### src/rtl/csc_pkg.sv
// Shared definitions for the csc_pipe colour-space converter.
//   - csc_mode_e : conversion direction / standard selected by mode_i
//   - csc_ctrl_t : {bypass, mode}, the control word latched at each vs rise
//   - CSC_COEF   : 4 x 3 x 3 coefficient table, Q3.10 (x1024), indexed
//                  [mode][output row][input column]
//   - CSC_LAT    : fixed pipeline latency in clock cycles
package csc_pkg;

  localparam int CSC_LAT   = 4;
  localparam int CSC_FRAC  = 10;   // fractional bits of the coefficients
  localparam int CSC_Y_OFS = 16;   // studio-range luma offset at 8 bits
  localparam int CSC_C_OFS = 128;  // chroma mid-point at 8 bits

  typedef enum logic [1:0] {
    CSC_601_FWD = 2'd0,
    CSC_709_FWD = 2'd1,
    CSC_601_INV = 2'd2,
    CSC_709_INV = 2'd3
  } csc_mode_e;

  typedef struct packed {
    logic      bypass;
    csc_mode_e mode;
  } csc_ctrl_t;

  localparam int CSC_COEF [4][3][3] = '{
    '{'{ 263,  516,  100}, '{-152, -298,  450}, '{ 450, -377,  -73}},  // 601 fwd
    '{'{ 187,  629,   63}, '{-103, -347,  450}, '{ 450, -409,  -41}},  // 709 fwd
    '{'{1192,    0, 1634}, '{1192, -401, -832}, '{1192, 2066,    0}},  // 601 inv
    '{'{1192,    0, 1836}, '{1192, -218, -546}, '{1192, 2163,    0}}   // 709 inv
  };

  // Inverse modes have bit 1 set.
  function automatic logic csc_is_inv(csc_mode_e m);
    return m[1];
  endfunction

  // Offset of channel/row 'row' (0 = Y, 1/2 = chroma) scaled to dw bits.
  function automatic int csc_ofs(int row, int dw);
    return ((row == 0) ? CSC_Y_OFS : CSC_C_OFS) << (dw - 8);
  endfunction

endpackage

### src/rtl/csc_mac3.sv
// One output channel of the converter: stages S2..S4.
//   clk, rst          : pixel clock, synchronous active-high reset
//   valid             : pixel present in S1 (de)
//   bypass, inv       : control of that pixel (pass-through / YUV->RGB)
//   x0..x2            : S1 channel values, signed DW+1 bits
//   k0..k2            : coefficients for this row, signed Q3.10
//   raw               : untouched input channel, used in bypass
//   y                 : registered result; 0 when the pixel is not valid
// S2 multiplies, S3 sums/rounds/shifts and adds the forward offset OFS,
// S4 clamps to [0, 2^DW-1].
module csc_mac3 import csc_pkg::*; #(
  parameter int DW     = 8,
  parameter int COEF_W = 14,
  parameter int OFS    = 16
) (
  input  logic                     clk,
  input  logic                     rst,
  input  logic                     valid,
  input  logic                     bypass,
  input  logic                     inv,
  input  logic signed [DW:0]       x0,
  input  logic signed [DW:0]       x1,
  input  logic signed [DW:0]       x2,
  input  logic signed [COEF_W-1:0] k0,
  input  logic signed [COEF_W-1:0] k1,
  input  logic signed [COEF_W-1:0] k2,
  input  logic [DW-1:0]            raw,
  output logic [DW-1:0]            y
);

  localparam int PW    = DW + 1 + COEF_W;  // exact product width
  localparam int ACC_W = DW + COEF_W + 3;  // room for three products plus rounding
  localparam logic signed [ACC_W-1:0] RND   = ACC_W'(1 << (CSC_FRAC - 1));
  localparam logic signed [ACC_W-1:0] OFS_S = ACC_W'(OFS);
  localparam logic signed [ACC_W-1:0] MAXV  = ACC_W'((1 << DW) - 1);

  // S2
  logic signed [PW-1:0] p0, p1, p2;
  logic                 valid2, bypass2, inv2;
  logic [DW-1:0]        raw2;
  // S3
  logic signed [ACC_W-1:0] sum, scaled, acc3;
  logic                    valid3, bypass3;
  logic [DW-1:0]           raw3;
  // S4 input
  logic [DW-1:0]           sat;

  // NOTE: every always_comb target is assigned unconditionally first, so no
  // path leaves it unassigned and no latch is inferred.
  always_comb begin
    sum    = ACC_W'(p0) + ACC_W'(p1) + ACC_W'(p2) + RND;
    scaled = sum >>> CSC_FRAC;
    if (!inv2) scaled = scaled + OFS_S;

    if (acc3[ACC_W-1])    sat = '0;
    else if (acc3 > MAXV) sat = '1;
    else                  sat = acc3[DW-1:0];
  end

  // NOTE: reset is sampled on the clock edge and clears every stage, which
  // flushes a partly filled pipeline; state uses <= so each stage takes the
  // previous stage's value from before the edge.
  always_ff @(posedge clk) begin
    if (rst) begin
      p0      <= '0;
      p1      <= '0;
      p2      <= '0;
      valid2  <= 1'b0;
      bypass2 <= 1'b0;
      inv2    <= 1'b0;
      raw2    <= '0;
      acc3    <= '0;
      valid3  <= 1'b0;
      bypass3 <= 1'b0;
      raw3    <= '0;
      y       <= '0;
    end else begin
      p0      <= PW'(x0) * PW'(k0);
      p1      <= PW'(x1) * PW'(k1);
      p2      <= PW'(x2) * PW'(k2);
      valid2  <= valid;
      bypass2 <= bypass;
      inv2    <= inv;
      raw2    <= raw;

      acc3    <= scaled;
      valid3  <= valid2;
      bypass3 <= bypass2;
      raw3    <= raw2;

      if (!valid3)      y <= '0;
      else if (bypass3) y <= raw3;
      else              y <= sat;
    end
  end

endmodule

### src/rtl/csc_pipe.sv
// RGB <-> YCbCr (studio range) converter, BT.601 / BT.709, with bypass.
// Fixed LAT-cycle pipeline between the timing generator and frame memory.
//   clk_i, rst_i        : pixel clock, synchronous active-high reset
//   vs_i, hs_i, de_i    : video timing in
//   pix_i               : {c0,c1,c2}, each DW bits ({R,G,B} or {Y,Cb,Cr})
//   mode_i, bypass_i    : requested conversion, taken only at a vs rise
//   vs_o, hs_o, de_o    : timing delayed by LAT
//   pix_o               : converted pixel, 0 while de_o is low
//   mode_act_o          : {bypass,mode} currently in effect
// S1 (here) registers the input and removes YUV offsets for inverse modes;
// three csc_mac3 instances provide S2..S4, one per output channel.
module csc_pipe import csc_pkg::*; #(
  parameter int DW     = 8,
  parameter int COEF_W = 14,
  parameter int LAT    = CSC_LAT
) (
  input  logic            clk_i,
  input  logic            rst_i,
  input  logic            vs_i,
  input  logic            hs_i,
  input  logic            de_i,
  input  logic [3*DW-1:0] pix_i,
  input  logic [1:0]      mode_i,
  input  logic            bypass_i,
  output logic            vs_o,
  output logic            hs_o,
  output logic            de_o,
  output logic [3*DW-1:0] pix_o,
  output logic [2:0]      mode_act_o
);

  logic      vs_prev;
  csc_ctrl_t mode_act, ctrl_now;

  logic signed [DW:0] x_in [3];
  logic signed [DW:0] s1_x [3];
  logic               s1_de;
  csc_ctrl_t          s1_ctrl;
  logic [3*DW-1:0]    s1_raw;

  logic signed [COEF_W-1:0] coef [3][3];

  logic [LAT-1:0] vs_sr, hs_sr, de_sr;

  always_comb begin
    // A vs rise takes effect on its own edge, so a pixel arriving together
    // with the rise already uses the new control word.
    ctrl_now = mode_act;
    if (vs_i && !vs_prev) ctrl_now = csc_ctrl_t'({bypass_i, mode_i});

    for (int r = 0; r < 3; r++) begin
      x_in[r] = $signed({1'b0, pix_i[(2-r)*DW +: DW]});
      if (csc_is_inv(ctrl_now.mode)) x_in[r] = x_in[r] - (DW+1)'(csc_ofs(r, DW));
    end
  end

  // Coefficients follow the mode travelling with the pixel in S1.
  always_comb begin
    for (int r = 0; r < 3; r++)
      for (int c = 0; c < 3; c++)
        coef[r][c] = COEF_W'(CSC_COEF[s1_ctrl.mode][r][c]);
  end

  always_ff @(posedge clk_i) begin
    if (rst_i) begin
      vs_prev  <= 1'b0;
      mode_act <= '0;
      s1_de    <= 1'b0;
      s1_ctrl  <= '0;
      s1_raw   <= '0;
      for (int r = 0; r < 3; r++) s1_x[r] <= '0;
      vs_sr    <= '0;
      hs_sr    <= '0;
      de_sr    <= '0;
    end else begin
      vs_prev  <= vs_i;
      mode_act <= ctrl_now;
      s1_de    <= de_i;
      s1_ctrl  <= ctrl_now;
      s1_raw   <= pix_i;
      for (int r = 0; r < 3; r++) s1_x[r] <= x_in[r];
      vs_sr    <= {vs_sr[LAT-2:0], vs_i};
      hs_sr    <= {hs_sr[LAT-2:0], hs_i};
      de_sr    <= {de_sr[LAT-2:0], de_i};
    end
  end

  for (genvar r = 0; r < 3; r++) begin : g_ch
    csc_mac3 #(
      .DW     (DW),
      .COEF_W (COEF_W),
      .OFS    (csc_ofs(r, DW))
    ) u_mac (
      .clk    (clk_i),
      .rst    (rst_i),
      .valid  (s1_de),
      .bypass (s1_ctrl.bypass),
      .inv    (csc_is_inv(s1_ctrl.mode)),
      .x0     (s1_x[0]),
      .x1     (s1_x[1]),
      .x2     (s1_x[2]),
      .k0     (coef[r][0]),
      .k1     (coef[r][1]),
      .k2     (coef[r][2]),
      .raw    (s1_raw[(2-r)*DW +: DW]),
      .y      (pix_o[(2-r)*DW +: DW])
    );
  end

  assign vs_o       = vs_sr[LAT-1];
  assign hs_o       = hs_sr[LAT-1];
  assign de_o       = de_sr[LAT-1];
  assign mode_act_o = mode_act;

endmodule

### config.mk
export PLATFORM = ihp-sg13g2
export DESIGN_NAME = csc_pipe
export DESIGN_NICKNAME = d
export VERILOG_FILES = /design/src/rtl/csc_pkg.sv /design/src/rtl/csc_mac3.sv /design/src/rtl/csc_pipe.sv
export SDC_FILE = /design/constraint.sdc
export NUM_CORES = 2
export LEC_CHECK = 0
export BUFFER_PORTS_ARGS = -buffer_cell sg13g2_buf_2
export CORE_UTILIZATION = 50
export DETAILED_ROUTE_END_ITERATION = 16
export PLACE_DENSITY = 0.66
export SETUP_SLACK_MARGIN = 0.4
export SYNTH_ARGS = -nofsm -noshare
export SYNTH_HDL_FRONTEND = slang
export SYNTH_HIERARCHICAL = 1
export SYNTH_SLANG_ARGS = --single-unit
### constraint.sdc
create_clock -name clk_i -period 6.2 [get_ports clk_i]
set_clock_uncertainty 0.05 [all_clocks]
set_input_delay 0.62 -clock clk_i [delete_from_list [all_inputs] [get_ports clk_i]]
set_output_delay 0.62 -clock clk_i [all_outputs]
set_load 0.05 [all_outputs]
# --- Word level (Yosys, flattened, before mapping) ---
# Memories as Yosys holds them, arrays and structs flattened.
# Index checks and enable logic that the tools add are counted.
totals:
  regBits: 400
  ramBits: 27
  inputBits: 32
  word_cells: 97
  n_memories: 1
classes:
  add_sub_neg: 15
  multipliers: 9
  magnitude_cmp: 4
  n_mux: 25
  bitwise: 5
  reduce_logical: 3
mem_list:
  columns: ["name", "words", "width", "rd", "rd_clocked_by_memory_dff", "write_ports", "line", "rtl"]
  rows:
  - ["s1_x", 3, 9, 3, 0, 3, "csc_pipe.sv:36", "logic signed [DW:0] s1_x [3];"]
op_table:
  columns: ["op", "count"]
  rows:
  - ["binary-select mux 288 bit (select 2 bit)", 1]
  - ["2-to-1 mux 270 bit", 2]
  - ["multiplier 9 x 14 -> 23 bit", 9]
  - ["adder 24 x 23 -> 25 bit", 3]
  - ["adder 25 x 11 -> 25 bit, second input constant", 3]
  - ["greater-than comparator 25 x 9 -> 1 bit, second input constant", 3]
  - ["2-to-1 mux 25 bit", 3]
  - ["adder 23 x 23 -> 24 bit", 3]
  - ["2-to-1 mux 8 bit", 9]
  - ["2-to-1 mux 9 bit", 6]
  - ["adder 15 x 9 -> 16 bit, second input constant", 2]
  - ["subtractor 8 x 8 -> 9 bit, second input constant", 2]
  - ["adder 15 x 6 -> 16 bit, second input constant", 1]
  - ["subtractor 8 x 5 -> 9 bit, second input constant", 1]
  - ["greater-or-equal comparator 3 bit, second input constant", 1]
  - ["2-to-1 mux 1 bit", 3]
  - ["inverter 2 -> 3 bit", 1]
  - ["OR 1 bit", 3]
  - ["2-to-1 mux 2 bit", 1]
  - ["OR reduction 2 bit", 1]
  - ["logical AND 1 bit", 1]
  - ["zero test 1 bit", 1]
  - ["inverter 1 bit", 1]

# --- Depth between registers and ports, before layout ---
logic_depth:
  depth_word: 5
  mapped_depth: 32
  depth_no_buf: 24

# --- Modules after synthesis ---
# The synthesis kept the hierarchy.
by_module_without_submodules:
  columns: ["mod", "n_inst", "cells_per_inst", "area_per_inst_um2", "seq_area_each_um2"]
  rows:
  - ["csc_mac3 at g_ch[1].u_mac ...", 2, 3788, 42627.7, 5535.7]
  - ["csc_mac3 at g_ch[0].u_mac", 1, 3995, 44239.7, 5535.7]
  - ["csc_pipe", 1, 134, 3113.5, 2351.5]

# --- Least setup slack after synthesis ---
# Ideal clock, no wire load.
synth_timing:
  path_kind: "register to register"
  startpoint: "reg, netlist name mode_act_o[1]"
  endpoint: "reg g_ch[0].u_mac.p2[22]"
  arrival_ps: 3933
  t_required_ps: 6024
  setup_slack_ps: 2091
  stages_incl_launch_ff: 30
  n_path_buf: 7
  cell_sequence: "dfrbpq_1 > inv_1 > nor2_1 > buf_2 > a22oi_1 > o21ai_1 > buf_1 > xnor2_1 > xnor2_1 > xnor2_1 > xnor2_1 > o21ai_1 > and2_1 > buf_2 > a21o_1 > buf_2 > a21o_1 > nand4_1 > buf_4 > a221oi_1 > a221oi_1 > and3_2 > buf_8 > o21ai_1 > a22oi_1 > and2_1 > buf_4 > o21ai_1 > and4_1 > nor3_1"
synth_rtl:
  columns: ["item", "line", "rtl"]
  rows:
  - ["end signal: assignment", "csc_mac3.sv:80", "p2 <= PW'(x2) * PW'(k2);"]
  - ["end: declaration", "csc_mac3.sv:38", "logic signed [PW-1:0] p0, p1, p2;"]

==> results.toml <==
[yosys]
yosys.area_share.simple_pct = 31.0
synthFlopType = "dfrbpq_1"
synthTopCellsByArea = "xnor2_1, dfrbpq_1, nand2_1"
synth_cell_types = 43
synth_compound_area_share_pct = 19.0
synthCells = 11700
synth_largest_area_cell = "xnor2_1"
synthMuxAreaShare_pct = 0.769
synth_xor_area_share_pct = 24.5
ys_warn_count = 7
syn_area_um2 = 133000
seq_area_frac_synth_pct = 14.3
postSynthAreaPerCell_um2 = 11.3
synth_top_area_share_pct = 18.5
synth-seq-cells = 387
synth_comb_area_leader = "simple AND/OR/NAND/NOR gates"

[routing]
routed_wl_um = 274000
vias_per_cell = 6.25
remaining_drc_errors = 0
routed-wl-metal3_um = 120000
wl_metal2_um = 140000
avgRoutedWirePerCell_um = 23.4
ant_nets = 0
drtPass1Iterations = 5
wl_metal4_um = 13700
drt_iter0_markers = 4674
via_count = 73100

[power_and_ir_drop]
seqPwrFrac_pct = 28.5
p_sw_share_pct = 40.5
clkPwrFrac_pct = 15.0
p_int_mw = 9.43
vdd_drop_max_mv = 5.50
p_leak_nw = 8610
power_density_nw_per_um2 = 120
pwr-share-comb_pct = 56.5
p_sw_mw = 6.42

[timing]
period_needed_ns = 5.03
timing.setup.tns_ns = 0
holdWs_ns = 0.205
rsz0062_at_grt = "false"
fin_crit_sh_pct = 81.2
drv_fanout = 0
setup_viol = 0
slew_viol_final = 0
tightest_slew_ns = 0.715
fmax_mhz = 199
maxSlewHeadroom_pct = 71.5
hold_violations = 0

[cts]
postCtsHoldBufs = 0
clkLatencyLatePin_ns = 0.33
cts_setup_buffers = 0
cts_tree = "done"
htreeDepth = 3
cts_buffer_depth = 3
cts_root_buf = "buf_16"
numClockSinks = 387
ctsResizeCount = 0
cts_buffers = 58
clk_pin_slew_ns = 0.03

[worst_setup_path]
worstPathArrival_ns = 5.17
crit_fanout = 8
start_kind = "flip-flop"
path_class = "reg -> reg"
crit_required_ns = 6.33
crit_path_end_kind = "flip-flop"

[finish]
drive_above_1_share_pct = 1.65
nNetsFinal = 11700
fin_cells = 11700
area_growth_pct = -0.409

[place]
dp_cells = 11600
hpwl_um = 226000
io_buffers = 61
gp_congestion = 0.481

[die]
die_h_um = 550
rows = 135
io_pins = 62
die-area_um2 = 303000
start_util_pct = 50.5
taps = 0
dieWidth_um = 550
coreArea_um2 = 263000

[status]
status = "completed"

[grt]
grt_pass1_vias = 69000
grt_usage_pct = 11.3
antenna_found_initial = 5
overflow = 0
grt_max_degree = 24
grt_pass1_wl_um = 432000

[hold_path]
hold_class = "reg -> reg"

[run]
max_cap_viol_count = 0
path summary, 6_finish.rpt:
path	endpoint	slack (ns)	from	depth (start not counted)
max	g_ch[0].u_mac/p0[22]	1.17	mode_act_o[1]	27
min	g_ch[2].u_mac/raw3[2]	0.20	g_ch[2].u_mac/raw2[2]	1
max reg2reg	g_ch[0].u_mac/p0[22]	1.17	mode_act_o[1]	27
min reg2reg	g_ch[2].u_mac/raw3[2]	0.20	g_ch[2].u_mac/raw2[2]	1
layer usage:
metal,vias to the layer above,GRT usage [%],part of all wire (%)
Metal1,38000,-,-
Metal2,32700,27.6,51
Metal3,2302,18.2,44
Metal4,19,0.314,5.0
Metal5,-,0,0.082
cells by family after synthesis:
| family | after synthesis |
|---|---|
| DFF | 387 |
| and+or+nand+nor | 4945 |
| buffers and inverters | 1560 |
| AOI/OAI and AO/OA | 2510 |
| muxes | 56 |
| xor gates and xnor gates | 2242 |
| other | 5 |
synthesized netlist by cell type (all sizes together), types with 11 or more instances:
master	number
a21o	239
a21oi	688
a221oi	172
a22oi	299
and2	343
and3	80
and4	24
buf	1202
dfrbpq	387
inv	358
mux2	56
nand2	1836
nand2b	291
nand3	180
nand3b	31
nand4	210
nor2	1051
nor2b	257
nor3	205
nor4	40
o21ai	1112
or2	335
or3	51
or4	11
xnor2	1693
xor2	549
state kept, by name, indices dropped and copies added, names as in the netlist, 4 cells and up:
signal and cells:
g_ch.u_mac/p0 69, g_ch.u_mac/p1 69, g_ch.u_mac/p2 69, g_ch.u_mac/acc3 45, g_ch.u_mac/raw2 24, g_ch.u_mac/raw3 24, g_ch.u_mac/y 24, s1_raw 24
s1_x 9, de_sr 4, hs_sr 4, vs_sr 4
area by class of cell:
type	count	area (um^2)
Clock inverter	2	10.9
Inverter	358	1950
Fill cell	16300	131000
Tie cell	438	3180
Multi-Input combinational cell	9753	99900
Timing Repair Buffer	693	5150
Antenna cell	2	10.9
Clock buffer	66	2970
Sequential cell	387	19000
metrics by stage:
stage	worst slack, ns	util (%)	power (mW)	cell area, um^2
3_3_place_gp	1.40	49.2	13.1	129000
2_1_floorplan	2.09	-	12.0	136000
4_1_cts	1.15	50.3	15.8	132000
6_report	1.17	50.3	15.9	132000
3_5_place_dp	1.19	49.2	13.4	129000
5_1_grt	0.611	50.3	17.0	132000
placed cells by master, fill, tap and decap left out, types with 4 or more instances in the layout:
cell	instances
xnor2_1	1693
nor3_1	198
buf_2	65
nor4_1	34
or4_1	11
mux2_1	54
buf_1	628
a221oi_1	172
nand3_1	180
nor2b_1	253
a21oi_1	667
and3_1	78
nand2b_1	289
or2_1	335
nand3b_1	31
nor2b_2	4
nor3_2	7
a22oi_1	299
dfrbpq_1	387
inv_1	360
a21o_1	238
nor4_2	6
nand4_1	210
xor2_1	549
buf_16	65
nand2_1	1823
a21oi_2	21
tiehi	403
nand2_2	13
nor2_1	1049
o21ai_1	1112
and2_1	343
tielo	35
and4_1	24
or3_1	49
power groups by stage:
stage / Sequential (mW) / Clock [mW] / Combinational (mW)
after floorplan: 4.38 / 0 / 7.58
after global placement: 4.54 / 0 / 8.56
after global routing: 4.57 / 2.51 / 9.92
after detailed placement: 4.55 / 0 / 8.81
final: 4.51 / 2.38 / 8.96
after CTS: 4.52 / 2.41 / 8.86
worst max-delay path, stage by stage (launching register included):
cell and delay (ns):
dfrbpq_1 0.25, inv_1 0.21, nand2_1 0.33, inv_1 0.17, buf_1 0.28, buf_1 0.23, buf_1 0.19, buf_1 0.17
buf_1 0.22, nand2_1 0.13, xnor2_1 0.28, inv_1 0.14, xnor2_1 0.13, xnor2_1 0.11, xnor2_1 0.17, xor2_1 0.25
inv_1 0.09, a21oi_1 0.09, o21ai_1 0.07, a21o_1 0.13, a221oi_1 0.31, nand3b_1 0.17, a21oi_1 0.16, or2_1 0.17
a221oi_1 0.16, nor2_1 0.07, and3_1 0.10, nor3_1 0.08
Power figures use the tool's default switching activity.
